--- config.mk ---
export PLATFORM = ihp-sg13g2
export DESIGN_NAME = nr_div_seq
export DESIGN_NICKNAME = d
export VERILOG_FILES = /design/src/rtl/nr_div_pkg.sv /design/src/rtl/nr_div_step.sv /design/src/rtl/nr_div_seq.sv
export SDC_FILE = /design/constraint.sdc
export NUM_CORES = 1
export LEC_CHECK = 0
export ABC_AREA = 1
export ABC_CLOCK_PERIOD_IN_PS = 2600
export BUFFER_PORTS_ARGS = -buffer_cell sg13g2_buf_2
export CORE_UTILIZATION = 64
export CTS_CLUSTER_DIAMETER = 60
export DETAILED_ROUTE_END_ITERATION = 10
export PLACE_DENSITY = 0.88
export SKIP_CTS_REPAIR_TIMING = 1
export SLEW_MARGIN = 20
export SYNTH_ARGS = -nofsm -noshare
export SYNTH_HDL_FRONTEND = slang
export SYNTH_SLANG_ARGS = --single-unit
--- constraint.sdc ---
create_clock -name clk -period 2.6 [get_ports clk]
set_clock_uncertainty 0.1 [all_clocks]
set_input_delay 0.65 -clock clk [delete_from_list [all_inputs] [get_ports clk]]
set_output_delay 0.65 -clock clk [all_outputs]
set_load 0.005 [all_outputs]
--- src/rtl/nr_div_pkg.sv ---
// Shared definitions for the sequential non-restoring divider: FSM state
// encoding and the iteration counter sizing helper.
package nr_div_pkg;

    typedef enum logic [1:0] {
        IDLE = 2'd0,
        CALC = 2'd1,
        FIX  = 2'd2,
        FIN  = 2'd3
    } state_t;

    // The counter has to reach N, so it needs clog2(N+1) bits.
    function automatic int cnt_width(input int n);
        return $clog2(n + 1);
    endfunction

endpackage

--- src/rtl/nr_div_step.sv ---
// One non-restoring iteration: shift in the next dividend bit, then add or
// subtract the divisor magnitude depending on the sign of the partial remainder.
module nr_div_step #(
    parameter int N = 8
) (
    input  logic [N:0]   accu,
    input  logic         dd_msb,
    input  logic [N-1:0] dr_mag,
    output logic [N:0]   accu_next,
    output logic         q_bit
);

    logic [N:0] accu_sh;
    logic [N:0] dr_ext;

    // The shifted value may wrap in N+1 bits; the result after the add or
    // subtract is always back in range, so modular arithmetic is exact.
    always_comb begin
        accu_sh   = {accu[N-1:0], dd_msb};
        dr_ext    = {1'b0, dr_mag};
        accu_next = accu[N] ? (accu_sh + dr_ext) : (accu_sh - dr_ext);
        q_bit     = ~accu_next[N];
    end

endmodule

--- src/rtl/nr_div_seq.sv ---
// Sequential N-bit non-restoring divider with start/busy/done handshake,
// optional signed mode, divide-by-zero and signed-overflow flags.
module nr_div_seq
    import nr_div_pkg::*;
#(
    parameter int N         = 8,
    parameter bit SIGNED_EN = 1'b1
) (
    input  logic         clk,
    input  logic         rst,
    input  logic         start,
    input  logic         signed_mode,
    input  logic [N-1:0] dd_in,
    input  logic [N-1:0] dr_in,
    output logic         busy,
    output logic         done,
    output logic [N-1:0] quotient,
    output logic [N-1:0] remainder,
    output logic         div_by_zero,
    output logic         overflow
);

    localparam int           CW      = cnt_width(N);
    localparam logic [N-1:0] MIN_NEG = {1'b1, {(N-1){1'b0}}};

    state_t         state_q, state_d;
    logic [N:0]     accu_q, accu_d;
    logic [N-1:0]   dd_q, dd_d;
    logic [N-1:0]   dr_mag_q, dr_mag_d;
    logic [CW-1:0]  cnt_q, cnt_d;
    logic           q_neg_q, q_neg_d;
    logic           r_neg_q, r_neg_d;
    logic           dbz_pend_q, dbz_pend_d;
    logic           ovf_pend_q, ovf_pend_d;
    logic           busy_q, busy_d;
    logic           done_q, done_d;
    logic [N-1:0]   quotient_q, quotient_d;
    logic [N-1:0]   remainder_q, remainder_d;
    logic           div_by_zero_q, div_by_zero_d;
    logic           overflow_q, overflow_d;

    logic           sgn;
    logic           dd_neg;
    logic           dr_neg;
    logic [N-1:0]   dd_mag;
    logic [N-1:0]   dr_mag;
    logic [N:0]     step_accu;
    logic           step_qbit;
    logic [N:0]     accu_rest;
    logic [N-1:0]   rem_mag;

    nr_div_step #(.N(N)) u_step (
        .accu      (accu_q),
        .dd_msb    (dd_q[N-1]),
        .dr_mag    (dr_mag_q),
        .accu_next (step_accu),
        .q_bit     (step_qbit)
    );

    always_comb begin
        sgn       = signed_mode & SIGNED_EN;
        dd_neg    = sgn & dd_in[N-1];
        dr_neg    = sgn & dr_in[N-1];
        dd_mag    = dd_neg ? -dd_in : dd_in;
        dr_mag    = dr_neg ? -dr_in : dr_in;
        accu_rest = accu_q + {1'b0, dr_mag_q};
        rem_mag   = accu_q[N] ? accu_rest[N-1:0] : accu_q[N-1:0];
    end

    always_comb begin
        state_d       = state_q;
        accu_d        = accu_q;
        dd_d          = dd_q;
        dr_mag_d      = dr_mag_q;
        cnt_d         = cnt_q;
        q_neg_d       = q_neg_q;
        r_neg_d       = r_neg_q;
        dbz_pend_d    = dbz_pend_q;
        ovf_pend_d    = ovf_pend_q;
        busy_d        = busy_q;
        done_d        = 1'b0;
        quotient_d    = quotient_q;
        remainder_d   = remainder_q;
        div_by_zero_d = div_by_zero_q;
        overflow_d    = overflow_q;

        case (state_q)
            IDLE: begin
                if (start) begin
                    busy_d        = 1'b1;
                    div_by_zero_d = 1'b0;
                    overflow_d    = 1'b0;
                    q_neg_d       = dd_neg ^ dr_neg;
                    r_neg_d       = dd_neg;
                    dr_mag_d      = dr_mag;
                    cnt_d         = '0;
                    accu_d        = '0;
                    ovf_pend_d    = sgn & (dd_in == MIN_NEG) & (dr_in == {N{1'b1}});
                    // A zero divisor skips the iterations; the raw dividend is
                    // kept so it can be returned as the remainder.
                    if (dr_in == '0) begin
                        dbz_pend_d = 1'b1;
                        dd_d       = dd_in;
                        state_d    = FIN;
                    end else begin
                        dbz_pend_d = 1'b0;
                        dd_d       = dd_mag;
                        state_d    = CALC;
                    end
                end
            end
            CALC: begin
                accu_d = step_accu;
                dd_d   = {dd_q[N-2:0], step_qbit};
                cnt_d  = cnt_q + CW'(1);
                if (cnt_q == CW'(N - 1)) begin
                    state_d = FIX;
                end
            end
            FIX: begin
                accu_d  = {1'b0, (r_neg_q ? -rem_mag : rem_mag)};
                dd_d    = q_neg_q ? -dd_q : dd_q;
                state_d = FIN;
            end
            FIN: begin
                state_d       = IDLE;
                busy_d        = 1'b0;
                done_d        = 1'b1;
                quotient_d    = dbz_pend_q ? {N{1'b1}} : dd_q;
                remainder_d   = dbz_pend_q ? dd_q : accu_q[N-1:0];
                div_by_zero_d = dbz_pend_q;
                overflow_d    = ovf_pend_q;
            end
            default: state_d = IDLE;
        endcase
    end

    always_ff @(posedge clk or posedge rst) begin
        if (rst) begin
            state_q       <= IDLE;
            accu_q        <= '0;
            dd_q          <= '0;
            dr_mag_q      <= '0;
            cnt_q         <= '0;
            q_neg_q       <= 1'b0;
            r_neg_q       <= 1'b0;
            dbz_pend_q    <= 1'b0;
            ovf_pend_q    <= 1'b0;
            busy_q        <= 1'b0;
            done_q        <= 1'b0;
            quotient_q    <= '0;
            remainder_q   <= '0;
            div_by_zero_q <= 1'b0;
            overflow_q    <= 1'b0;
        end else begin
            state_q       <= state_d;
            accu_q        <= accu_d;
            dd_q          <= dd_d;
            dr_mag_q      <= dr_mag_d;
            cnt_q         <= cnt_d;
            q_neg_q       <= q_neg_d;
            r_neg_q       <= r_neg_d;
            dbz_pend_q    <= dbz_pend_d;
            ovf_pend_q    <= ovf_pend_d;
            busy_q        <= busy_d;
            done_q        <= done_d;
            quotient_q    <= quotient_d;
            remainder_q   <= remainder_d;
            div_by_zero_q <= div_by_zero_d;
            overflow_q    <= overflow_d;
        end
    end

    assign busy        = busy_q;
    assign done        = done_q;
    assign quotient    = quotient_q;
    assign remainder   = remainder_q;
    assign div_by_zero = div_by_zero_q;
    assign overflow    = overflow_q;

endmodule
# == After elaboration in Yosys (flattened, before gate mapping) ==
# Index checks and enable logic that the tools add are counted.
# word_totals
register_bits,55
inputBits,20
output_inout_bits,20
word_cells,75
# classes
addsub,8
eq_ne,9
mux,26
n_bitwise,6
n_reduce_logical,11
# ops
op,count
$mux 8,9
$neg 8->8,4
$pmux 9 s3,1
$pmux 8 s3,1
$mux 9,2
$eq 8x8->1 const B,2
$reduce_and 2->1,5
$add 9x8->9,1
$sub 9x8->9,1
$add 8x8->8,1
$logic_not 8->1,1
$pmux 2 s4,1
$pmux 4 s2,1
$mux 2,3
$ne 2x2->1 const B,3
$pmux 1 s2,3
$add 4x1->4 const B,1
$and 1x1->1,4
$eq 2x2->1 const B,2
$eq 4x3->1 const B,1
$mux 1,4
$mux 4,1
$reduce_bool 2->1,2
$reduce_and 3->1,1
5 further kinds,5

# == Logic depth before layout (Yosys ltp) ==
# Gate-level depths: netlist of the first run.
# logic_depth
word_depth,5
ltp_mapped,21
ltp_nobuf,21

# == Cells and area by module ==
# From an unflattened synthesis of the first run, not the netlist that was laid out.
# hier_totals
cells_unflattened,483
area_unflattened_um2,6592.9
# modules_own_cells
module,instances,cells_per_inst,area_per_inst_um2,seq_area_each_um2
nr_div_seq,1,413,5861.7,2694.4
nr_div_step,1,70,731.2,0.0

# == Worst setup path before layout of the first run ==
# Ideal clock, no wire load.
# synth_timing
path_kind,input-to-reg
from,in dr_in[1]
to,reg dd_q[6]
setup_ps,127
arrival_time_ps,1680
required_ps,2373
slack_ps,693
path_stages,13
path_buffers,0
cell_sequence,inv_1 > nand3b_1 > nand2b_1 > nor2_1 > inv_1 > nor2_1 > nand3b_1 > nand2_1 > inv_2 > nand2_1 > xnor2_1 > a221oi_1 > a21oi_1
# synth_between
elab_chain_cells,4
# synth_rtl
item,line_no,text
start: declaration,nr_div_seq.sv:14,"input logic [N-1:0] dr_in,"
$logic_not 8->1,nr_div_seq.sv:101,if (dr_in == '0) begin
$mux 8,nr_div_seq.sv:101,
$mux 8,nr_div_seq.sv:89,if (start) begin
$pmux 8 s3,nr_div_seq.sv:87,case (state_q)
end signal: assignment,nr_div_seq.sv:142,dd_q <= '0;
end signal: assignment,nr_div_seq.sv:158,dd_q <= dd_d;
end: declaration,nr_div_seq.sv:28,"logic [N-1:0] dd_q, dd_d;"
# No other way between the ends. The select of a mux whose other input is x is not followed.
# A chain may end at the register's enable or synchronous reset.

# == Worst setup path after layout of the first run ==
# layout_timing
from,reg accu_q[8]
to,reg accu_q[7]
# layout_between
elab_chain_cells,4
word_cells_on_any_way,5
classes_between,add/sub (1); mux (4)
# layout_rtl
item,line_no,text
start: declaration,nr_div_seq.sv:27,"logic [N:0] accu_q, accu_d;"
start signal: assignment,nr_div_seq.sv:157,accu_q <= accu_d;
$mux 8,nr_div_seq.sv:67,rem_mag = accu_q[N] ? accu_rest[N-1:0] : accu_q[N-1:0];
$neg 8->8,nr_div_seq.sv:121,"accu_d = {1'b0, (r_neg_q ? -rem_mag : rem_mag)};"
$mux 8,nr_div_seq.sv:121,
$pmux 9 s3 (*),nr_div_seq.sv:87,
# Mark *: on every way between the ends. The rest lies on a longest branch, timed or not.

==> impl_metrics.json, run 1 <==
{
  "grt_antenna_before_repair": 0,
  "numClockSinks": 55,
  "globalplace.congestion": 0.505,
  "total_power_w": 0.00432,
  "drt-pass1-iter-count": 4,
  "slowest_delay_ns": 0.29,
  "worstHoldPathType": "reg2reg",
  "core.rowCount": 26,
  "maximum_vdd_ir_drop_mv": 7.34,
  "fin_ws_ns": 0.491,
  "nNetsFinal": 566,
  "start_kind": "register",
  "drt_iter0_drc": 296,
  "route.detailed.vias_per_inst": 6.21,
  "final_cell_area_sq_mm": 0.00705,
  "per_cell_routed_wire_length_um": 22.8,
  "layout-area-overhead-vs-synth_pct": 6.94,
  "cap_violations": 0,
  "place_area_sq_mm": 0.00691,
  "finalWirelength_um": 12400,
  "final_cell_count_no_fill": 545,
  "die-area_sq_mm": 0.0186,
  "mostFrequentLayoutCells": "sg13g2_nand2_1, sg13g2_inv_1, sg13g2_dfrbpq_1",
  "setup_tns_ns": 0,
  "max-clock-path-buffers": 2,
  "layout.cells.most_common": "sg13g2_nand2_1",
  "first_global_vias": 3330,
  "postSynthCellCount": 494,
  "cts_inserted_buffers": 9,
  "drt_drc_violations_left": 0,
  "grt_setup_unrepaired": "no",
  "status": "finished clean",
  "grt.overflow.total": 0,
  "syn_area_sq_mm": 0.00659,
  "report.final.setup_viol": 0,
  "worst-setup-path-type": "reg2reg",
  "p_leak_nw": 213,
  "fillers": 489,
  "hpwlAfterDp_um": 9940,
  "share_of_synthesized_area_occupied_by_flip_flops_and_latches_pct": 40.9,
  "drv_fanout": 0,
  "fmaxAchievable_mhz": 474,
  "cts.reportedPaths.clkPinSlew_ns": 0.05,
  "clk-insertion-delay-late_ns": 0.24,
  "worst_setup_path_end_kind": "register",
  "mappedNetlistNets": 514,
  "numPlacedInstances": 535,
  "dr_total_vias": 3383,
  "slew-limit-headroom_pct": 85.9,
  "grt_pass1_wl_um": 20100,
  "critPathRequiredTime_ns": 2.62,
  "critical_path_cell_with_the_highest_stage_delay": "sg13g2_dfrbpq_1",
  "num_tap_cells": 0,
  "floorplan.core_area_sq_mm": 0.00991,
  "worst_path_most_repeated_cell": "sg13g2_nand2_1",
  "dp_worst_setup_slack_ns": 0.379,
  "worst-endpoint-arrival_ns": 2.13,
  "hold_viol_final": 0,
  "max_slew.worst_pin.slew_ns": 0.353,
  "final-max-slew-violation-count": 0,
  "fp.dieW_um": 136,
  "antennaDiodeCount": 0,
  "power_density_mw_per_mm2": 613,
  "antenna_left": 0,
  "post-route-period-util_pct": 81.1,
  "grt_use_total_pct": 9.52,
  "overall_die_height_um": 136,
  "layout-drive-gt1-share_pct": 12.5,
  "number_of_placed_i_o_pins": 40,
  "largest_net_degree_at_the_start_of_global_routing": 9,
  "synthesis.area_per_instance_sq_um": 13.3,
  "port_buffers": 39,
  "initial_utilization_pct": 66.5,
  "tritoncts": "done",
  "synthDistinctLibCells": 31,
  "critical_path.max_fanout": 8,
  "synth-seq-cells": 55,
  "timing.critical_path.cells": "buf_4, inv_16, buf_1, nand2_1, nand2_1, or2_1, nand2_1, nand2b_1, nand2_1, nand2b_2, nand2_1, nand2_2, nand2_1, nand2_1, inv_1, a21oi_1, inv_1, nand2_1, nand3_1, nand3_1",
  "layout_min_cycle_time_ns": 2.11,
  "depth_of_the_cts_h_tree": 3,
  "root_buffer": "sg13g2_buf_4",
  "yosysWarningCount": 1
}
[synth_stat cells, drive strengths merged]
library cell | instances | area share (%)
a21o | 8 | 1.5
a21oi | 48 | 6.7
a221oi | 9 | 2.0
a22oi | 12 | 2.0
and2 | 1 | 0.14
and3 | 1 | 0.19
buf | 22 | 3.3
dfrbpq | 55 | 41
inv | 65 | 5.8
nand2 | 99 | 12
nand2b | 12 | 1.7
nand3 | 27 | 3.7
nand3b | 7 | 1.3
nand4 | 1 | 0.17
nor2 | 46 | 5.2
nor2b | 3 | 0.47
nor3 | 3 | 0.41
o21ai | 42 | 5.8
or2 | 1 | 0.14
xnor2 | 20 | 4.4
xor2 | 12 | 2.6
[area by class of cell]
| class | count | area [sq um] | area share, % |
|---|---|---|---|
| Inverter | 65 | 385 | 5.46 |
| Clock inverter | 1 | 5.44 | 0.0772 |
| Timing Repair Buffer | 63 | 537 | 7.62 |
| Clock buffer | 9 | 131 | 1.85 |
| Multi-Input combinational cell | 352 | 3300 | 46.8 |
| Sequential cell | 55 | 2690 | 38.2 |
[flip-flops by register name, summed over array words and instances (netlist names)]
signal / count
remainder: 8
dr_mag_q: 8
state_q: 2
overflow: 1
cnt_q: 4
ovf_pend_q: 1
quotient: 8
accu_q: 9
dbz_pend_q: 1
done: 1
div_by_zero: 1
q_neg_q: 1
r_neg_q: 1
dd_q: 8
busy: 1
[critical path: cells and delay by family (launching register included)]
| family | cells | cell delay, ns |
|---|---|---|
| AO/OA/AOI/OAI | 1 | 0.09 |
| buffers and inverters | 5 | 0.51 |
| flip-flops | 1 | 0.29 |
| AND/OR/NAND/NOR | 14 | 1.00 |
[layer usage]
metal	track usage, %	wire, um	up-vias
Metal1	-	-	1757
Metal4	0.203	643	2
Metal2	24.7	6590	1487
Metal5	0	17	-
Metal3	14.4	5190	137
[report_power, final]
group / switching (W) / internal [W] / total (W)
Clock: 0.000177 / 0.000129 / 0.000306
Sequential: 0.000281 / 0.00173 / 0.00201
Combinational: 0.00121 / 0.000803 / 0.00201
Total: 0.00166 / 0.00266 / 0.00432
[through the flow]
step           hold slack (ns)  util, %
3_5_place_dp             0.180     69.8
3_3_place_gp             0.180     69.8
5_1_grt                  0.218     71.2
6_report                 0.198     71.2
2_1_floorplan            0.166        -
4_1_cts                  0.196     71.2
[worst paths after layout]
kind,start,to,slack (ns),cells after the start
min in group asynchronous,rst,overflow$_DFFE_PP0P_,0.62,2
min,cnt_q[1]$_DFFE_PP0P_,cnt_q[1]$_DFFE_PP0P_,0.20,2
max in group asynchronous,rst,done$_DFF_PP0_,1.19,4
min reg2reg,cnt_q[1]$_DFFE_PP0P_,cnt_q[1]$_DFFE_PP0P_,0.20,2
max,accu_q[8]$_DFFE_PP0P_,accu_q[7]$_DFFE_PP0P_,0.49,20
max reg2reg,accu_q[8]$_DFFE_PP0P_,accu_q[7]$_DFFE_PP0P_,0.49,20
[kinds of logic (layout without fill, tap and decap cells)]
group | count (synthesis) | in the layout | synth area share, %
flops | 55 | 55 | 40.9
compound gates | 119 | 119 | 18.0
xor+xnor | 32 | 32 | 7.05
buf+inv | 87 | 138 | 9.11
simple gates | 201 | 201 | 25.0
Power figures use the tool's default switching activity.
==> run 2: changes to the inputs <==
Settings changed: ABC_AREA 1 to 0, ABC_CLOCK_PERIOD_IN_PS 2600 to 1800, CORE_UTILIZATION 64 to 55, PLACE_DENSITY 0.88 to 0.79.
Clock period 2.6 ns to 1.8 ns, I/O delays scaled along.
==> impl_metrics.json, run 2 <==
{
  "status": "finished, violations left",
  "violations_in_the_final_reports": "negative setup slack",
  "maximum_vdd_ir_drop_mv": 14.9,
  "num_tap_cells": 0,
  "fin_ws_ns": -0.0535,
  "grt.overflow.total": 0,
  "grt_pass1_wl_um": 26000,
  "core.rowCount": 31,
  "synth_largest_type_area_fraction_pct": 34.4,
  "drv_fanout": 0,
  "depth_of_the_cts_h_tree": 3,
  "cts.reportedPaths.clkPinSlew_ns": 0.05,
  "tritoncts": "done",
  "nNetsFinal": 707,
  "die-area_sq_mm": 0.0238,
  "cap_violations": 0,
  "clk-insertion-delay-late_ns": 0.24,
  "p_leak_nw": 371,
  "fillers": 756,
  "port_buffers": 39,
  "per_cell_routed_wire_length_um": 23.6,
  "final_cell_count_no_fill": 686,
  "mostFrequentLayoutCells": "sg13g2_buf_1, sg13g2_nand2_1, sg13g2_o21ai_1",
  "synthesis.area_per_instance_sq_um": 13.6,
  "drt_drc_violations_left": 0,
  "slew-limit-headroom_pct": 89.3,
  "r2r-end": "accu_q[7]$_DFFE_PP0P_",
  "floorplan.core_area_sq_mm": 0.0139,
  "root_buffer": "sg13g2_buf_4",
  "worst-endpoint-arrival_ns": 1.87,
  "worst-setup-path-type": "reg2reg",
  "report.final.setup_viol": 3,
  "numClockSinks": 55,
  "share_of_synthesized_area_occupied_by_flip_flops_and_latches_pct": 34.4,
  "worst_path_most_repeated_cell": "sg13g2_nand4_1",
  "critical_path_cell_with_the_highest_stage_delay": "sg13g2_dfrbpq_2",
  "synth_top_flop_cell": "sg13g2_dfrbpq_1",
  "critical_path.endpoint": "accu_q[7]$_DFFE_PP0P_",
  "hpwlAfterDp_um": 13000,
  "globalplace.congestion": 0.492,
  "dr_total_vias": 4408,
  "dp_worst_setup_slack_ns": -0.0708,
  "hold_viol_final": 0,
  "worstHoldPathType": "reg2reg",
  "area.sequential_sq_mm": 0.00270,
  "largest_register": "accu_q",
  "worst_setup_path_end_kind": "register",
  "initial_utilization_pct": 56.3,
  "yosysWarningCount": 1,
  "overall_die_height_um": 154,
  "netlist.top_cell.by_area": "sg13g2_dfrbpq_1",
  "post-route-period-util_pct": 103,
  "fp.dieW_um": 154,
  "antenna_left": 0,
  "synthDistinctLibCells": 39,
  "grt_antenna_before_repair": 0,
  "max-clock-path-buffers": 2,
  "grt_setup_unrepaired": "yes",
  "finalWirelength_um": 16200,
  "power_density_mw_per_mm2": 845,
  "final_util_pct": 61.8,
  "largest_reg_flops": 9,
  "drt-pass1-iter-count": 4,
  "critPathRequiredTime_ns": 1.81,
  "timing.reg2reg.worst_path_depth": 11,
  "number_of_placed_i_o_pins": 40,
  "final-max-slew-violation-count": 0,
  "numPlacedInstances": 666,
  "layout.cells.most_common": "sg13g2_buf_1",
  "timing.critical_path.from": "dr_mag_q[1]$_DFFE_PP0P_",
  "multi_input_combinational_cell_area_sq_mm": 0.00438,
  "timing.critical_path.cells": "buf_2, a22oi_1, buf_2, nor4_2, o21ai_1, nand4_1, nand4_1, xnor2_1, nand3_1, a21o_1, nand4_1",
  "synth.top_cells.by_area": "sg13g2_dfrbpq_1, sg13g2_o21ai_1, sg13g2_a21oi_1",
  "layout-area-overhead-vs-synth_pct": 9.72,
  "layout-drive-gt1-share_pct": 12.8,
  "hold_slack_ns": 0.188,
  "start_kind": "register",
  "first_global_vias": 4185,
  "route.detailed.vias_per_inst": 6.43,
  "fmaxAchievable_mhz": 540,
  "grt_use_total_pct": 9.31,
  "antennaDiodeCount": 0,
  "cts_inserted_buffers": 9,
  "synth-seq-cells": 55,
  "postSynthCellCount": 577,
  "max_slew.worst_pin.slew_ns": 0.269,
  "ys_top_cells_by_count": "sg13g2_nand2_1, sg13g2_o21ai_1, sg13g2_dfrbpq_1, sg13g2_a21oi_1, sg13g2_nor2_1",
  "drt_iter0_drc": 353,
  "largest_net_degree_at_the_start_of_global_routing": 9,
  "worst-r2r-setup-slack_ns": -0.05,
  "mappedNetlistNets": 597,
  "syn_area_sq_mm": 0.00782,
  "layout_min_cycle_time_ns": 1.85,
  "slowest_delay_ns": 0.23,
  "critical_path.max_fanout": 7,
  "reg2reg_from": "dr_mag_q[1]$_DFFE_PP0P_"
}
-- run 2: cell types whose count changed after synthesis, moves of 8 or more --
cell | previous run | this run
sg13g2_and2_1 | 1 | 11
sg13g2_buf_1 | 17 | 28
sg13g2_buf_8 | 0 | 9
sg13g2_inv_1 | 63 | 35
sg13g2_mux2_1 | 0 | 8
sg13g2_nand2_1 | 88 | 64
sg13g2_nand2_2 | 11 | 0
sg13g2_nand3_1 | 27 | 13
sg13g2_nand4_1 | 1 | 9
sg13g2_nor2b_1 | 2 | 13
sg13g2_nor3_1 | 3 | 28
sg13g2_o21ai_1 | 42 | 64
sg13g2_or2_1 | 1 | 9
sg13g2_xnor2_1 | 20 | 31
-- run 2: power breakdown --
group	switching, W	internal (W)
Combinational	0.00220	0.00176
Sequential	0.000376	0.00248
Clock	0.000256	0.000186
-- run 2: through the flow --
| stage | area (sq um) | total power (W) | TNS [ns] |
|---|---|---|---|
| final | 8580 | 0.00725 | -0.0973 |
| after global routing | 8580 | 0.00779 | -0.538 |
| after CTS | 8470 | 0.00711 | -0.206 |
| after detailed placement | 8330 | 0.00666 | -0.136 |
| after global placement | 8330 | 0.00647 | 0 |
| after floorplan | 7820 | 0.00572 | 0 |
-- run 2: kinds of logic (layout without fill, tap and decap cells) --
kind of cell / Yosys count / after routing / share of synthesized area, %
compound gates: 157 / 157 / 20.1
xor+xnor: 41 / 41 / 7.61
buf+inv: 84 / 193 / 9.88
flops: 55 / 55 / 34.4
mux: 9 / 9 / 2.11
simple gates: 231 / 231 / 25.9
-- run 2: final cells by class --
| type | instances | area share, % |
|---|---|---|
| Multi-Input combinational cell | 438 | 51.0 |
| Sequential cell | 55 | 31.5 |
| Timing Repair Buffer | 145 | 13.4 |
| Inverter | 38 | 2.47 |
| Clock buffer | 9 | 1.52 |
| Clock inverter | 1 | 0.0634 |
-- run 2: worst min-delay path by stage --
stage                                         from                  endpoint  slack, ns  cells past startpoint
after floorplan           remainder[2]$_DFFE_PP0P_  remainder[2]$_DFFE_PP0P_       0.17                      2
after global placement    remainder[2]$_DFFE_PP0P_  remainder[2]$_DFFE_PP0P_       0.17                      2
after detailed placement  remainder[6]$_DFFE_PP0P_  remainder[6]$_DFFE_PP0P_       0.18                      2
after CTS                 remainder[6]$_DFFE_PP0P_  remainder[6]$_DFFE_PP0P_       0.19                      2
after global routing      remainder[0]$_DFFE_PP0P_  remainder[0]$_DFFE_PP0P_       0.21                      2
final                     remainder[6]$_DFFE_PP0P_  remainder[6]$_DFFE_PP0P_       0.19                      2
-- run 2: worst max-delay path, delay by kind of cell (launching register included) --
family,cells,cell delay (ns)
AOI/OAI and AO/OA,3,0.37
DFF,1,0.23
and+or+nand+nor,5,0.61
xor gates and xnor gates,1,0.22
buffers and inverters,2,0.21
-- run 2: per-layer routing --
layer	vias to the layer above	track usage [%]	wire length (um)
Metal1	2231	-	-
Metal4	4	0.366	1130
Metal3	214	13.9	6860
Metal5	-	0	4
Metal2	1959	24.3	8180
==> run 3: changes to the inputs <==
Settings changed: CORE_UTILIZATION 55 to 38, PLACE_DENSITY 0.79 to 0.58.
==> impl_metrics.json, run 3 (same netlist as run 2, synthesis figures left out) <==
{
  "final_cell_area_sq_mm": 0.00872,
  "critPathRequiredTime_ns": 1.75,
  "grt_pass1_wl_um": 25600,
  "critical_path_cell_with_the_highest_stage_delay": "sg13g2_dfrbpq_2",
  "dr_total_vias": 4281,
  "globalplace.congestion": 0.496,
  "final-max-slew-violation-count": 0,
  "critical_path.max_fanout": 8,
  "place_area_sq_mm": 0.00825,
  "mostFrequentLayoutCells": "sg13g2_buf_1, sg13g2_o21ai_1, sg13g2_nand2_1",
  "hold_viol_final": 0,
  "per_cell_routed_wire_length_um": 24.0,
  "hpwlAfterDp_um": 13200,
  "die-area_sq_mm": 0.0319,
  "finalWirelength_um": 16500,
  "layout_min_cycle_time_ns": 1.80,
  "cts.reportedPaths.clkPinSlew_ns": 0.03,
  "final_util_pct": 43.6,
  "drt-pass1-iter-count": 4,
  "tritoncts": "done",
  "violations_in_the_final_reports": "negative setup slack",
  "grt_use_total_pct": 6.90,
  "timing.critical_path.cells": "a21o_1, a21o_1, a221oi_1, buf_1, mux2_2, xnor2_1, nor3_2, buf_1, nor3_1, nand3b_1, nand2_1",
  "worst-setup-path-type": "reg2reg",
  "antennaDiodeCount": 0,
  "power_density_mw_per_mm2": 860,
  "nNetsFinal": 711,
  "grt_setup_unrepaired": "yes",
  "route.detailed.vias_per_inst": 6.20,
  "largest_net_degree_at_the_start_of_global_routing": 9,
  "depth_of_the_cts_h_tree": 3,
  "report.final.setup_viol": 1,
  "cap_violations": 0,
  "drt_drc_violations_left": 0,
  "first_global_vias": 4069,
  "worst-endpoint-arrival_ns": 1.76,
  "initial_utilization_pct": 39.1,
  "worst_setup_path_end_kind": "register",
  "cts_inserted_buffers": 9,
  "numClockSinks": 55,
  "root_buffer": "sg13g2_buf_8",
  "slew-limit-headroom_pct": 86.3,
  "layout.cells.most_common": "sg13g2_buf_1",
  "floorplan.core_area_sq_mm": 0.0200,
  "clk-insertion-delay-late_ns": 0.18,
  "status": "finished, violations left",
  "largest_register": "accu_q",
  "fillers": 1314,
  "layout-area-overhead-vs-synth_pct": 11.4,
  "fmaxAchievable_mhz": 555,
  "port_buffers": 39,
  "max_slew.worst_pin.slew_ns": 0.344,
  "core.rowCount": 37,
  "p_leak_nw": 732,
  "largest_reg_flops": 9,
  "antenna_left": 0,
  "worstHoldPathType": "reg2reg",
  "layout-drive-gt1-share_pct": 13.3,
  "start_kind": "register",
  "drv_fanout": 0,
  "grt_antenna_before_repair": 0,
  "post-route-period-util_pct": 100,
  "number_of_placed_i_o_pins": 40,
  "fin_ws_ns": -0.00322,
  "num_tap_cells": 0,
  "slowest_delay_ns": 0.21,
  "max-clock-path-buffers": 2,
  "fp.dieW_um": 178,
  "drt_iter0_drc": 202,
  "grt.overflow.total": 0,
  "overall_die_height_um": 178,
  "maximum_vdd_ir_drop_mv": 20.8
}
[run 3: cell types whose count changed in the layout (fill, tap and decap cells not counted), moves of 2 or more]
cell,before,now
sg13g2_a21oi_2,4,6
sg13g2_buf_1,94,98
sg13g2_a21oi_1,53,51
sg13g2_buf_8,0,10
sg13g2_buf_4,10,1
[run 3: per-layer routing]
metal	vias up	global-route usage (%)	routed length (um)
Metal2	1927	16.5	8560
Metal5	-	0	10
Metal1	2240	-	-
Metal3	110	11.6	7540
Metal4	4	0.0284	428
[run 3: power breakdown]
part | internal, W | switching, W | total (W)
clock network | 0.000370 | 0.000301 | 0.000672
logic | 0.00180 | 0.00217 | 0.00396
registers | 0.00249 | 0.000377 | 0.00286
[run 3: area by class of cell]
cell class	instances	area, sq um	area share [%]
timing repair buffer	149	1190	13.7
clock buffer	9	212	2.43
clock inverter	1	5.44	0.0624
multi-input combinational	438	4390	50.3
inverter	38	212	2.43
sequential	55	2710	31.0
[run 3: path summary, 6_finish.rpt]
kind | startpoint | end | slack (ns) | cells past startpoint
worst max-delay path | dr_mag_q[2]$_DFFE_PP0P_ | accu_q[6]$_DFFE_PP0P_ | -0.003 | 11
worst min-delay path | remainder[2]$_DFFE_PP0P_ | remainder[2]$_DFFE_PP0P_ | 0.18 | 2
worst max register to register | dr_mag_q[2]$_DFFE_PP0P_ | accu_q[6]$_DFFE_PP0P_ | -0.003 | 11
worst min register to register | remainder[2]$_DFFE_PP0P_ | remainder[2]$_DFFE_PP0P_ | 0.18 | 2
max in group asynchronous | rst | remainder[1]$_DFFE_PP0P_ | 0.67 | 4
min in group asynchronous | rst | r_neg_q$_DFFE_PP0P_ | 0.46 | 2
[run 3: worst max-delay path: cells and delay by family, from the launching register on]
| kind | cells | cell delay [ns] |
|---|---|---|
| compound gates | 3 | 0.49 |
| simple gates | 4 | 0.37 |
| buf+inv | 2 | 0.23 |
| flops | 1 | 0.21 |
| mux | 1 | 0.18 |
| xor+xnor | 1 | 0.12 |
[run 3: per-stage QoR]
step	power (W)	TNS, ns	cells	hold slack, ns	setup WS, ns
6_report	0.00750	-0.00322	690	0.181	-0.00322
5_1_grt	0.00805	-0.324	690	0.201	-0.105
4_1_cts	0.00727	-0.0854	664	0.184	-0.0501
3_5_place_dp	0.00657	-0.211	654	0.175	-0.0756
3_3_place_gp	0.00652	-0.0526	654	0.172	-0.0407
2_1_floorplan	0.00572	0	577	0.170	0.0785
